==> src/rtl/soc_ram_arbiter.sv <==
// Shares one single-port SoC RAM between the instruction-fetch port (m0) and the
// data port (m1): data wins ties, and a starvation counter guarantees m0 progress.
module soc_ram_arbiter #(
    parameter int p_starve_limit = 4,
    parameter int p_cnt_width    = 8
) (
    input  logic                   i_clk,
    input  logic                   i_rst_n,

    input  logic                   i_m0_req,
    input  logic [31:2]            i_m0_addr,
    input  logic                   i_m0_wr_en,
    input  logic [3:0]             i_m0_be,
    input  logic [31:0]            i_m0_wr_data,
    output logic                   o_m0_gnt,
    output logic                   o_m0_rvalid,
    output logic [31:0]            o_m0_rd_data,

    input  logic                   i_m1_req,
    input  logic [31:2]            i_m1_addr,
    input  logic                   i_m1_wr_en,
    input  logic [3:0]             i_m1_be,
    input  logic [31:0]            i_m1_wr_data,
    output logic                   o_m1_gnt,
    output logic                   o_m1_rvalid,
    output logic [31:0]            o_m1_rd_data,

    output logic [31:2]            o_ram_addr,
    output logic [3:0]             o_ram_be,
    output logic                   o_ram_wr_en,
    output logic [31:0]            o_ram_wr_data,
    output logic                   o_ram_rd_en,
    input  logic [31:0]            i_ram_rd_data,

    output logic                   o_dbg_force_m0,
    output logic [p_cnt_width-1:0] o_dbg_starve_cnt
);

    // Handshake: a requester raises req with stable addr/wr_en/be/wr_data and holds them
    // until gnt is seen high in the same cycle; gnt=1 means the access was issued to the
    // RAM that cycle. Reads return with rvalid exactly one cycle later; writes end at gnt.

    typedef enum logic {
        st_data_prio = 1'b0,
        st_force_m0  = 1'b1
    } prio_state_t;

    localparam logic [p_cnt_width-1:0] lc_limit = p_cnt_width'(p_starve_limit);

    prio_state_t            state_q;
    logic [p_cnt_width-1:0] starve_cnt_q;
    logic [p_cnt_width-1:0] starve_cnt_d;
    logic                   gnt_m0;
    logic                   gnt_m1;
    logic                   m0_rvalid_q;
    logic                   m1_rvalid_q;

    // Reset gates the grants combinationally so nothing reaches the RAM while it is held.
    always_comb begin
        gnt_m0 = 1'b0;
        gnt_m1 = 1'b0;
        if (i_rst_n) begin
            if (i_m0_req && (!i_m1_req || state_q == st_force_m0)) begin
                gnt_m0 = 1'b1;
            end else if (i_m1_req) begin
                gnt_m1 = 1'b1;
            end
        end
    end

    always_comb begin
        starve_cnt_d = '0;
        if (i_m0_req && !gnt_m0) begin
            starve_cnt_d = (starve_cnt_q >= lc_limit) ? lc_limit : starve_cnt_q + 1'b1;
        end
    end

    always_ff @(posedge i_clk or negedge i_rst_n) begin
        if (!i_rst_n) begin
            state_q      <= st_data_prio;
            starve_cnt_q <= '0;
            m0_rvalid_q  <= 1'b0;
            m1_rvalid_q  <= 1'b0;
        end else begin
            starve_cnt_q <= starve_cnt_d;
            m0_rvalid_q  <= gnt_m0 & ~i_m0_wr_en;
            m1_rvalid_q  <= gnt_m1 & ~i_m1_wr_en;
            case (state_q)
                st_data_prio: begin
                    if (starve_cnt_d == lc_limit) begin
                        state_q <= st_force_m0;
                    end
                end
                st_force_m0: begin
                    if (gnt_m0 || !i_m0_req) begin
                        state_q <= st_data_prio;
                    end
                end
                default: state_q <= st_data_prio;
            endcase
        end
    end

    // Idle cycles present m1's fields so the RAM inputs are never undefined.
    assign o_ram_addr    = gnt_m0 ? i_m0_addr    : i_m1_addr;
    assign o_ram_be      = gnt_m0 ? i_m0_be      : i_m1_be;
    assign o_ram_wr_data = gnt_m0 ? i_m0_wr_data : i_m1_wr_data;
    assign o_ram_wr_en   = (gnt_m0 & i_m0_wr_en)  | (gnt_m1 & i_m1_wr_en);
    assign o_ram_rd_en   = (gnt_m0 & ~i_m0_wr_en) | (gnt_m1 & ~i_m1_wr_en);

    assign o_m0_gnt      = gnt_m0;
    assign o_m1_gnt      = gnt_m1;
    assign o_m0_rvalid   = m0_rvalid_q;
    assign o_m1_rvalid   = m1_rvalid_q;
    assign o_m0_rd_data  = i_ram_rd_data;
    assign o_m1_rd_data  = i_ram_rd_data;

    assign o_dbg_force_m0   = (state_q == st_force_m0);
    assign o_dbg_starve_cnt = starve_cnt_q;

endmodule
==> config.mk <==
export PLATFORM = ihp-sg13g2
export DESIGN_NAME = soc_ram_arbiter
export DESIGN_NICKNAME = d
export VERILOG_FILES = /design/src/rtl/soc_ram_arbiter.sv
export SDC_FILE = /design/constraint.sdc
export NUM_CORES = 1
export LEC_CHECK = 0
export BUFFER_PORTS_ARGS = -buffer_cell sg13g2_buf_2
export CORE_MARGIN = 20
export CORE_UTILIZATION = 27
export CTS_CLUSTER_DIAMETER = 60
export DETAILED_ROUTE_END_ITERATION = 8
export PLACE_DENSITY_LB_ADDON = 0.05
export SLEW_MARGIN = 20
export SYNTH_ARGS = -nofsm -noshare
export SYNTH_HDL_FRONTEND = slang
export SYNTH_SLANG_ARGS = --single-unit
==> constraint.sdc <==
create_clock -name i_clk -period 0.9 [get_ports i_clk]
set_input_delay 0.045 -clock i_clk [delete_from_list [all_inputs] [get_ports i_clk]]
set_output_delay 0.045 -clock i_clk [all_outputs]
set_load 0.02 [all_outputs]
# Word level (Yosys, flattened, before mapping)
# Index checks and enable logic that the tools add are counted.
[totals] reg_bits=11 in_bits=170 out_inout_bits=145
[op_classes] n_addsub=1 n_lt_le_gt_ge=1 eq_ne=1 muxes=13 bitwise=9 n_reduce_logical=7
[op_table] cell="32-bit 2-to-1 mux" n=1
[op_table] cell="30-bit 2-to-1 mux" n=1
[op_table] cell="8-bit 2-to-1 mux" n=2
[op_table] cell="8-bit by 1-bit adder with 8-bit output (second input constant)" n=1
[op_table] cell="8-bit by 3-bit == test with 1-bit output (second input constant)" n=1
[op_table] cell="8-bit by 3-bit greater-or-equal comparator with 1-bit output (second input constant)" n=1
[op_table] cell="1-bit 2-to-1 mux" n=7
[op_table] cell="1-bit AND" n=4
[op_table] cell="4-bit 2-to-1 mux" n=1
[op_table] cell="1-bit logical NOT" n=3
[op_table] cell="1-bit NOT" n=3
[op_table] cell="1-bit logical AND" n=2
[op_table] cell="1-bit logical OR" n=2
[op_table] cell="1-bit OR" n=2
[op_table] cell="1-bit case mux with 2 select lines" n=1

# Longest topological paths before layout
# Gate-level depths: netlist of run 1.
[depth] depth_word=11 ltp_mapped=5 ltp_nobuf=3

# Worst setup path before layout of run 1
# Ideal clock, no wire load.
[synth_path] kind="register to output" startpoint="register state_q (netlist: o_dbg_force_m0)" endpoint="output port o_ram_wr_data[22]" t_arrival_ns=0.828 required_ns=0.855 path_slack_ns=0.027 path_stages_with_launch=5 n_path_buf=1 cell_sequence="dfrbpq_1 nor2b_2 nor2_2 buf_2 mux2_1"
[synth_via] elab_chain_cells=5
[synth_rtl] element="start: declaration" line_no="50" rtl="prio_state_t state_q;"
[synth_rtl] element="start signal: assignment" line_no="80" rtl="state_q <= st_data_prio;"
[synth_rtl] element="start signal: assignment" line_no="91" rtl="state_q <= st_force_m0;"
[synth_rtl] element="start signal: assignment" line_no="96" rtl="state_q <= st_data_prio;"
[synth_rtl] element="1-bit logical OR" line_no="63" rtl="if (i_m0_req && (!i_m1_req || state_q == st_force_m0)) begin"
[synth_rtl] element="1-bit logical AND" line_no="63"
[synth_rtl] element="1-bit 2-to-1 mux" line_no="63"
[synth_rtl] element="1-bit 2-to-1 mux" line_no="62" rtl="if (i_rst_n) begin"
[synth_rtl] element="net o_m0_gnt" line_no="15" rtl="output logic o_m0_gnt,"
[synth_rtl] element="32-bit 2-to-1 mux" line_no="107" rtl="assign o_ram_wr_data = gnt_m0 ? i_m0_wr_data : i_m1_wr_data;"
[synth_rtl] element="end: declaration" line_no="31" rtl="output logic [31:0] o_ram_wr_data,"
# The timed path passes the listed nets, and every way through them passes these cells.

# Worst setup path after layout of run 1
[layout_path] startpoint="register state_q (netlist: o_dbg_force_m0)" endpoint="output port o_ram_addr[4] (netlist bit)"
[layout_via] elab_chain_cells=5
[layout_rtl] element="1-bit logical OR" line_no="63"
[layout_rtl] element="1-bit logical AND" line_no="63"
[layout_rtl] element="1-bit 2-to-1 mux" line_no="63"
[layout_rtl] element="1-bit 2-to-1 mux" line_no="62"
[layout_rtl] element="30-bit 2-to-1 mux" line_no="105" rtl="assign o_ram_addr = gnt_m0 ? i_m0_addr : i_m1_addr;"
[layout_rtl] element="end: declaration" line_no="28" rtl="output logic [31:2] o_ram_addr,"
# Every way passes these cells.

==> impl_results.md, run 1 <==
- Worst hold path type: in -> reg
- Syn-to-layout area delta: 94.9%
- Worst path max stage delay: 0.19 ns
- Vias in the first global route: 1754
- Max-fanout violation count: 0
- Total GRT Usage: 8.11%
- HP Start: i_m0_wr_en
- Yosys cell types: 18
- Final Max Tran Viols: 0
- Placeable core region: 8010 sq um
- LEAKAGE: 274 nW
- Via count of the routed design: 1671
- Power Internal: 1.10 mW
- DIE HEIGHT: 132 microns
- Mean Syn Cell Area: 13.7 sq um
- Register area share after synthesis: 12.7%
- Max H-tree Level: 1
- FF-to-FF setup slack: 0.18 ns
- Max Fclk: 0.976 GHz
- Drc violations: 0
- Vias per cell: 4.96
- Number of port buffers: 213
- DIE AREA: 17500 sq um
- #FFs+latches synth: 6
- Final clock skew: 0.000308 ns
- Minimum clock period: 1.02 ns
- Initial antenna violation count: 0
- Drt first pass iters: 4
- GR peak layer: Metal2
- Post-CTS Hold Buffers: 0
- Failing checks: setup timing
- Critical Path RT: 0.85 ns
- First-pass GRT wire length: 14800 microns
- DR WL Metal4: 115 microns
- Fin nets: 509
- Setup WS pre-CTS: -0.0185 ns
- Net Sw Frac: 29.8%
- Slew margin rel.: 92.5%
- Switch Pwr: 0.466 mW
- Most used cell, CP: buf_8
- Bufs on Longest Clock Path: 2
- Crit end category: output pin
- CP max FO: 8
- Clock sinks: 6
- Reg power frac: 25.1%
- Synthesis Warnings: 1
- Total grt overflow: 0
- # rows: 23
- Total power: 1.56 mW
- Max-Cap Viols: 0
- Largest net degree at the start of global routing: 9
- Root buf cell: buf_4
- Length of routed Metal3 wiring: 5280 microns
- Final Hold Vio Count: 0
- Worst Setup Start Kind: flop
- Share of cells above drive strength 1: 70.3%
- Metal4 Track Usage GR: 0.188%
- Routability cong.: 0.642
- Status: finished, violations left
- R2R Path Start: o_dbg_force_m0$_DFF_PN0_
- Routed length per instance: 34.1 microns
- Die Wd: 132 microns
- Hold Path Cell Cnt: 2
- Combinational Power Share: 63.6%
- Mapped cell area: 2310 sq um
- Initial Util: 28.8%
- Metal3 Use GR: 13.6%
- Starting DRT DRC Count: 81
- Tapcells: 0
- Clock group share of total power: 11.3%
- R2r endpoint: o_dbg_starve_cnt[1]$_DFF_PN0_
- I/O pin count: 315
- Final setup vio count: 66
- Power density cells: 347 nW/um^2
- WL final: 11500 microns
- Tcrit/Tclk final: 114%
- Max VDD drop: 0.00556 V
- Slowest CP cell: dfrbpq_2
- Post-route ant nets: 0
- Dpl hpwl: 10400 microns
- Critical path class: reg -> out
- Worst EP arrival: 0.98 ns
- Metal2 Track Usage GR: 19.4%
- Worst-skew pair later-pin latency: 0.15 ns
- Metal2 wire length: 6080 microns
- RSZ-0062 raised after global routing: true
- Cell Chain, Critical Path: nor2b_2, nor2_2, buf_8, buf_8, mux2_1, buf_8
- Syn Inst Count: 169
- Worst-path clk slew: 0.03 ns
- Fin util: 56.1%
- Slew @ Worst Pin: 0.187 ns
- Cells on worst reg2reg path: 4
- Cts bufs inserted: 3
- Ant. Diodes: 0
- Final worst slack: -0.125 ns
- Hold Path Sink: o_m0_rvalid$_DFF_PN0_
- CTS tree: done
## power by group through the flow
stage,clock [mW],sequential [mW],combinational (mW)
floorplan,0,0.404,0.530
global placement,0,0.395,0.827
detailed placement,0,0.395,0.829
CTS,0.182,0.391,0.918
global route,0.196,0.393,1.04
finish,0.177,0.392,0.994
## timing repair
item / in CTS / in global routing
hold endpoints to repair: 0 / 0
endpoints found under the setup margin: 65 / 69
pin swaps: 1 / 1
resized for setup: 27 / 19
setup buffers: 6 / 1
## kinds of logic after synthesis
logic type	after synthesis	synth area share, %
multiplexers	66	51.9
flip-flops	6	12.7
AND/OR/NAND/NOR	10	4.09
buffers and inverters	79	27.7
AO/OA/AOI/OAI	6	2.67
XOR/XNOR	1	0.629
other	1	0.314
## worst max-delay path by stage
| stage | start | end | slack, ns | cells past startpoint |
|---|---|---|---|---|
| after floorplan | o_dbg_force_m0$_DFF_PN0_ | o_ram_wr_data[22] | 0.03 | 4 |
| after global placement | o_dbg_force_m0$_DFF_PN0_ | o_ram_wr_data[18] | 0.006 | 6 |
| after detailed placement | o_dbg_force_m0$_DFF_PN0_ | o_ram_wr_data[18] | -0.02 | 6 |
| after CTS | o_dbg_force_m0$_DFF_PN0_ | o_ram_addr[27] | -0.15 | 6 |
| after global routing | o_dbg_force_m0$_DFF_PN0_ | o_ram_addr[4] | -0.20 | 6 |
| final | o_dbg_force_m0$_DFF_PN0_ | o_ram_addr[4] | -0.12 | 6 |
## synthesized netlist by cell type
| master | n | area [sq um] |
|---|---|---|
| buf_1 | 69 | 501 |
| mux2_1 | 66 | 1200 |
| dfrbpq_1 | 6 | 294 |
| buf_8 | 4 | 94.3 |
| nor3_1 | 4 | 36.3 |
| a21oi_1 | 3 | 27.2 |
| buf_2 | 3 | 27.2 |
| inv_1 | 3 | 16.3 |
| a21o_1 | 2 | 25.4 |
| and2_1 | 1 | 9.07 |
| nand2_1 | 1 | 7.26 |
| nand2_2 | 1 | 10.9 |
| nor2_1 | 1 | 7.26 |
| nor2_2 | 1 | 10.9 |
| nor2b_2 | 1 | 12.7 |
| o21ai_1 | 1 | 9.07 |
| tielo | 1 | 7.26 |
| xnor2_1 | 1 | 14.5 |
## metrics by stage
stage / cells / instance area (sq um) / TNS, ns / hold slack [ns]
floorplan: 173 / 2340 / 0 / 0.111
CTS: 337 / 4260 / -8.45 / 0.0275
finish: 337 / 4500 / -6.89 / 0.0283
global route: 337 / 4500 / -11.36 / 0.0230
global placement: 328 / 3880 / 0 / 0.0901
detailed placement: 328 / 3880 / -0.177 / 0.0901
## sequential cells by signal, indices dropped and copies added (netlist names)
signal            count
o_m0_rvalid           1
o_m1_rvalid           1
o_dbg_force_m0        1
o_dbg_starve_cnt      3
## layout make-up
type,instances,area (sq um)
Sequential cell,6,296
Clock buffer,3,43.5
Fill cell,440,3510
Tie cell,5,36.3
Timing Repair Buffer,237,2730
Multi-Input combinational cell,83,1380
Inverter,3,16.3
## cells in the final DEF (no fill, tap or decap), types with 2 or more instances in the layout
cell type / n
a21o_1: 2
a21oi_1: 2
buf_1: 9
buf_16: 4
buf_2: 192
buf_4: 5
buf_8: 30
dfrbpq_1: 5
inv_1: 3
mux2_1: 66
nor3_1: 3
tielo: 5
## critical path, delay by kind of cell (launching register included)
family / cells / cell delay (ns)
flip-flops: 1 / 0.19
buffers and inverters: 3 / 0.31
multiplexers: 1 / 0.18
AND/OR/NAND/NOR: 2 / 0.16
## per-layer routing
metal	share of wire, %	vias to the layer above
Metal1	-	842
Metal4	1.0	0
Metal5	0	-
Metal2	53	800
Metal3	46	29
(Power assumes the default switching activity.)
==> run 2, diff against run 1 <==
--- a/config.mk
+++ b/config.mk
@@ -11,6 +11,7 @@
 export CTS_CLUSTER_DIAMETER = 60
 export DETAILED_ROUTE_END_ITERATION = 8
 export PLACE_DENSITY_LB_ADDON = 0.05
+export SETUP_SLACK_MARGIN = 0.5
 export SLEW_MARGIN = 20
 export SYNTH_ARGS = -nofsm -noshare
 export SYNTH_HDL_FRONTEND = slang
==> run 2 against run 1 <==
Effect of this change:
- the flow still finishes with violations (setup timing)
- register-to-register slack got worse by 0.09 ns
- wire length increased by 7.9%
- clock-buffer cell count rose by 1
- via count rose by 0.54%
==> impl_results.md, run 2 (synthesis gave the netlist of run 1 again) <==
- Final std cell area, no fill: 5050 sq um
- Slew @ Worst Pin: 0.186 ns
- Failing checks: setup timing
- Most used cell, CP: buf_8
- Total grt overflow: 0
- Drc violations: 0
- Hold WS: 0.0250 ns
- Metal2 wire length: 6370 microns
- Final Hold Vio Count: 0
- Vias per cell: 4.93
- I/O pin count: 315
- Length of routed Metal3 wiring: 5840 microns
- Final clock skew: 0.00213 ns
- Worst EP arrival: 1.01 ns
- Placeable core region: 8010 sq um
- Fill count: 406
- Final worst slack: -0.151 ns
- Worst Setup Start Kind: flop
- Power density cells: 348 nW/um^2
- Tcrit/Tclk final: 117%
- CP bufs+invs: 3
- Total GRT Usage: 9.13%
- HP Start: i_m0_wr_en
- DIE AREA: 17500 sq um
- Routability cong.: 0.656
- CP max FO: 6
- Final setup vio count: 66
- Seq. cell area: 298 sq um
- Max Fclk: 0.952 GHz
- Worst hold path type: in -> reg
- Max-fanout violation count: 0
- Initial antenna violation count: 0
- Post-route ant nets: 0
- Multi-input combinational cell area: 1460 sq um
- Minimum clock period: 1.05 ns
- R2R Path Start: o_dbg_force_m0$_DFF_PN0_
- # rows: 23
- Status: finished, violations left
- Cell Chain, Critical Path: nor2b_2, nor2_2, buf_8, buf_2, mux2_2, buf_8
- Dpl hpwl: 10700 microns
- Syn-to-layout area delta: 119%
- R2r endpoint: o_dbg_starve_cnt[0]$_DFF_PN0_
- CP top delay family: buffers and inverters
- Max VDD drop: 0.00398 V
- Most common cell after layout, fill and taps aside: buf_2
- Initial Util: 28.8%
- Worst path max stage delay: 0.19 ns
- Max-Cap Viols: 0
- DIE HEIGHT: 132 microns
- Worst Setup SP: o_dbg_force_m0$_DFF_PN0_
- Number of port buffers: 213
- Die Wd: 132 microns
- Worst-skew pair later-pin latency: 0.16 ns
- Placed cell area: 3960 sq um
- First-pass GRT wire length: 16600 microns
- LEAKAGE: 257 nW
- Largest net degree at the start of global routing: 9
- Fin nets: 512
- CTS tree: done
- Clock sinks: 6
- Cells on worst reg2reg path: 6
- Critical Path RT: 0.85 ns
- Bufs on Longest Clock Path: 2
- DR WL Metal4: 173 microns
- Critical path depth: 6
- Routed length per instance: 36.3 microns
- Most frequent cells in the layout: buf_2 (163), buf_8 (60), mux2_2 (37), mux2_1 (29), buf_1 (11)
- RSZ-0062 raised after global routing: true
- Starting DRT DRC Count: 64
- WL final: 12400 microns
- Final setup TNS: -8.64 ns
- Vias in the first global route: 1816
- Drt first pass iters: 4
- Crit end category: output pin
- Via count of the routed design: 1680
- Critical path class: reg -> out
- Root buf cell: buf_4
- Worst-path clk slew: 0.03 ns
- FF-to-FF setup slack: 0.09 ns
- Tapcells: 0
- Max reg flops: 3
- Slowest CP cell: dfrbpq_2
- Slew margin rel.: 92.6%
- Ant. Diodes: 0
- Share of cells above drive strength 1: 81.5%
- Final Max Tran Viols: 0
- Max H-tree Level: 1
- Worst setup endpoint: o_ram_wr_data[16]
- Cts bufs inserted: 3
==> run 2: cell types whose count changed in the layout (fill, tap and decap cells not counted) <==
| cell | previous run | this run |
|---|---|---|
| buf_2 | 192 | 163 |
| dfrbpq_2 | 1 | 2 |
| nor3_1 | 3 | 2 |
| mux2_2 | 0 | 37 |
| buf_4 | 5 | 6 |
| mux2_1 | 66 | 29 |
| buf_8 | 30 | 60 |
| nor3_2 | 1 | 2 |
| dfrbpq_1 | 5 | 4 |
| buf_1 | 9 | 11 |
==> run 2: metal layers <==
layer	GRT usage, %	part of all wire, %	up-vias
Metal1	-	-	849
Metal2	21.9	51	787
Metal3	15.2	47	44
Metal4	0.188	1.4	0
Metal5	0	0	-
==> run 2: power by group <==
group | internal [mW] | total [mW] | switching [mW]
Combinational | 0.743 | 1.17 | 0.427
Clock | 0.134 | 0.193 | 0.0588
Sequential | 0.384 | 0.396 | 0.0120
==> run 2: area by class of cell <==
type	count	area share, %
multi-input combinational	83	28.8
timing repair buffer	240	63.2
sequential	6	5.90
clock buffer	4	1.01
tie	5	0.719
inverter	3	0.324
==> run 2: what timing repair did <==
item | in CTS | in global routing
endpoints found under the setup margin | 82 | 82
hold buffers | 0 | 0
setup buffers | 7 | 3
resized for setup | 74 | 3
pin swaps | 3 | 3
==> run 2: through the flow <==
stage	utilization, %	power [mW]	worst slack, ns	instances
after CTS	62.3	1.75	-0.162	338
final	63.0	1.76	-0.151	341
after floorplan	-	0.958	0.0942	173
after global placement	49.4	1.25	-0.00657	327
after detailed placement	49.4	1.25	-0.0513	327
after global routing	63.0	1.83	-0.215	341
==> run 2: how the worst min path moves through the flow <==
stage	slack, ns	depth (start not counted)	end
after CTS	0.02	2	o_m0_rvalid$_DFF_PN0_
after floorplan	0.11	1	o_m0_rvalid$_DFF_PN0_
after detailed placement	0.09	0	o_m1_rd_data[21]
final	0.03	2	o_m0_rvalid$_DFF_PN0_
after global routing	0.02	2	o_m0_rvalid$_DFF_PN0_
after global placement	0.09	0	o_m1_rd_data[21]
==> run 3, diff against run 2 <==
--- a/config.mk
+++ b/config.mk
@@ -16,3 +16,4 @@
 export SYNTH_ARGS = -nofsm -noshare
 export SYNTH_HDL_FRONTEND = slang
 export SYNTH_SLANG_ARGS = --single-unit
+export TNS_END_PERCENT = 5
==> run 3 against run 2 <==
Effect of this change:
- clock power rose by 4%
- non-clock buffer count fell by 7
- critical path depth did not move
- maximum frequency rose by 3.1%
- the run still ends with setup timing unresolved
- highest routed layer unchanged
- clock-buffer cell count did not move
- largest power group unchanged
- core utilization fell by 1.7 points
==> impl_results.md, run 3 (synthesis gave the netlist of run 1 again) <==
- DIE HEIGHT: 132 microns
- Failing checks: setup timing
- I/O pin count: 315
- Bufs on Longest Clock Path: 2
- Minimum clock period: 1.02 ns
- Placed cell area: 3910 sq um
- Slew @ Worst Pin: 0.203 ns
- Final std cell area, no fill: 4910 sq um
- Routability cong.: 0.688
- Cts bufs inserted: 3
- Slowest CP cell: dfrbpq_2
- Post-CTS Hold Buffers: 0
- Syn-to-layout area delta: 113%
- Seq. cell area: 301 sq um
- Critical path class: reg -> out
- Worst hold path type: in -> reg
- Initial Util: 28.8%
- Via count of the routed design: 1670
- Final Max Tran Viols: 0
- Max reg flops: 3
- Max-fanout violation count: 0
- Worst path max stage delay: 0.19 ns
- Max Fclk: 0.981 GHz
- Initial antenna violation count: 0
- Power density cells: 356 nW/um^2
- Max-Cap Viols: 0
- CP top delay family: buffers and inverters
- Vias in the first global route: 1754
- Worst Setup Start Kind: flop
- R2r endpoint: o_dbg_starve_cnt[1]$_DFF_PN0_
- CTS tree: done
- Multi-input combinational cell area: 1440 sq um
- Most frequent cells in the layout: buf_2 (162), buf_8 (60), mux2_1 (36), mux2_2 (30), buf_1 (7)
- WL final: 12900 microns
- Most common cell after layout, fill and taps aside: buf_2
- Critical path depth: 6
- Total GRT Usage: 9.31%
- Critical Path RT: 0.85 ns
- Die Wd: 132 microns
- Worst-path clk slew: 0.03 ns
- Fin nets: 505
- R2R Path Start: o_dbg_force_m0$_DFF_PN0_
- Final Hold Vio Count: 0
- First-pass GRT wire length: 16800 microns
- Fill count: 409
- Tapcells: 0
- LEAKAGE: 262 nW
- CP max FO: 8
- Drt first pass iters: 4
- Max H-tree Level: 1
- Post-route ant nets: 0
- Total grt overflow: 0
- DIE AREA: 17500 sq um
- Worst Setup SP: o_dbg_force_m0$_DFF_PN0_
- Max VDD drop: 0.00468 V
- Share of cells above drive strength 1: 80.8%
- CP bufs+invs: 3
- Root buf cell: buf_4
- Final setup vio count: 66
- Worst-skew pair later-pin latency: 0.16 ns
- # rows: 23
- Tcrit/Tclk final: 113%
- Largest net degree at the start of global routing: 9
- Number of port buffers: 213
- Starting DRT DRC Count: 79
- Cell Chain, Critical Path: nor2b_2, nor2_2, buf_8, buf_8, mux2_1, buf_8
- Worst EP arrival: 0.97 ns
- Setup WS pre-CTS: -0.00364 ns
- Placeable core region: 8010 sq um
- Drc violations: 0
- FF-to-FF setup slack: 0.13 ns
- Crit end category: output pin
- Most used cell, CP: buf_8
- RSZ-0062 raised after global routing: true
- Final worst slack: -0.119 ns
- Clock sinks: 6
- Vias per cell: 5.00
- Ant. Diodes: 0
- Slew margin rel.: 91.9%
- Worst setup endpoint: o_ram_addr[19]
- Routed length per instance: 38.5 microns
- Final clock skew: 0.00401 ns
- Dpl hpwl: 10900 microns
- Cells on worst reg2reg path: 5
- Status: finished, violations left
==> run 3: cell count changes in the layout (fill, tap and decap cells not counted), sizes merged <==
cell / delta
buf: -7
==> run 3: worst min-delay path by stage <==
stage                       from  slack [ns]  cells past startpoint                    end
2_1_floorplan         i_m0_wr_en        0.11                      1  o_m0_rvalid$_DFF_PN0_
3_3_place_gp   i_ram_rd_data[28]        0.09                      0       o_m0_rd_data[28]
3_5_place_dp   i_ram_rd_data[28]        0.09                      0       o_m0_rd_data[28]
4_1_cts               i_m0_wr_en        0.02                      2  o_m0_rvalid$_DFF_PN0_
5_1_grt               i_m0_wr_en        0.02                      2  o_m0_rvalid$_DFF_PN0_
6_report              i_m0_wr_en        0.02                      2  o_m0_rvalid$_DFF_PN0_
==> run 3: power by group <==
group	internal, mW	switching, mW	total (mW)
clock	0.134	0.0659	0.200
sequential	0.386	0.0115	0.397
combinational	0.718	0.433	1.15
==> run 3: stage by stage <==
| step | TNS [ns] | std cells | util [%] | hold WS (ns) | power, mW |
|---|---|---|---|---|---|
| 6_report | -6.68 | 334 | 61.3 | 0.0192 | 1.75 |
| 5_1_grt | -9.56 | 334 | 61.3 | 0.0214 | 1.81 |
| 4_1_cts | -8.10 | 333 | 59.6 | 0.0180 | 1.70 |
| 3_5_place_dp | -0.0101 | 327 | 48.8 | 0.0901 | 1.23 |
| 3_3_place_gp | 0 | 327 | 48.8 | 0.0901 | 1.23 |
| 2_1_floorplan | 0 | 173 | - | 0.111 | 0.954 |
==> run 3: timing repair <==
action	CTS	global route
setup buffers	2	1
endpoints found under the setup margin	82	82
gates resized for setup	68	11
pin swaps	6	7
==> run 3: routing by layer <==
layer / vias up / wire (microns) / track usage [%]
Metal1: 835 / - / -
Metal2: 798 / 6610 / 22.7
Metal3: 37 / 6050 / 15.1
Metal4: 0 / 197 / 0.350
Metal5: - / 0 / 0
==> run 3: worst reg2reg max path: stages, from the launching register on <==
cell and delay (ns):
dfrbpq_2 0.19, nor2b_2 0.06, buf_1 0.08, buf_2 0.09, o21ai_1 0.12, nor3_1 0.11
==> run 3: area by class of cell <==
| cell class | instances | share of cell area [%] |
|---|---|---|
| Clock buffer | 4 | 1.03 |
| Inverter | 3 | 0.333 |
| Multi-Input combinational cell | 83 | 29.4 |
| Sequential cell | 6 | 6.13 |
| Tie cell | 5 | 0.739 |
| Timing Repair Buffer | 233 | 62.4 |
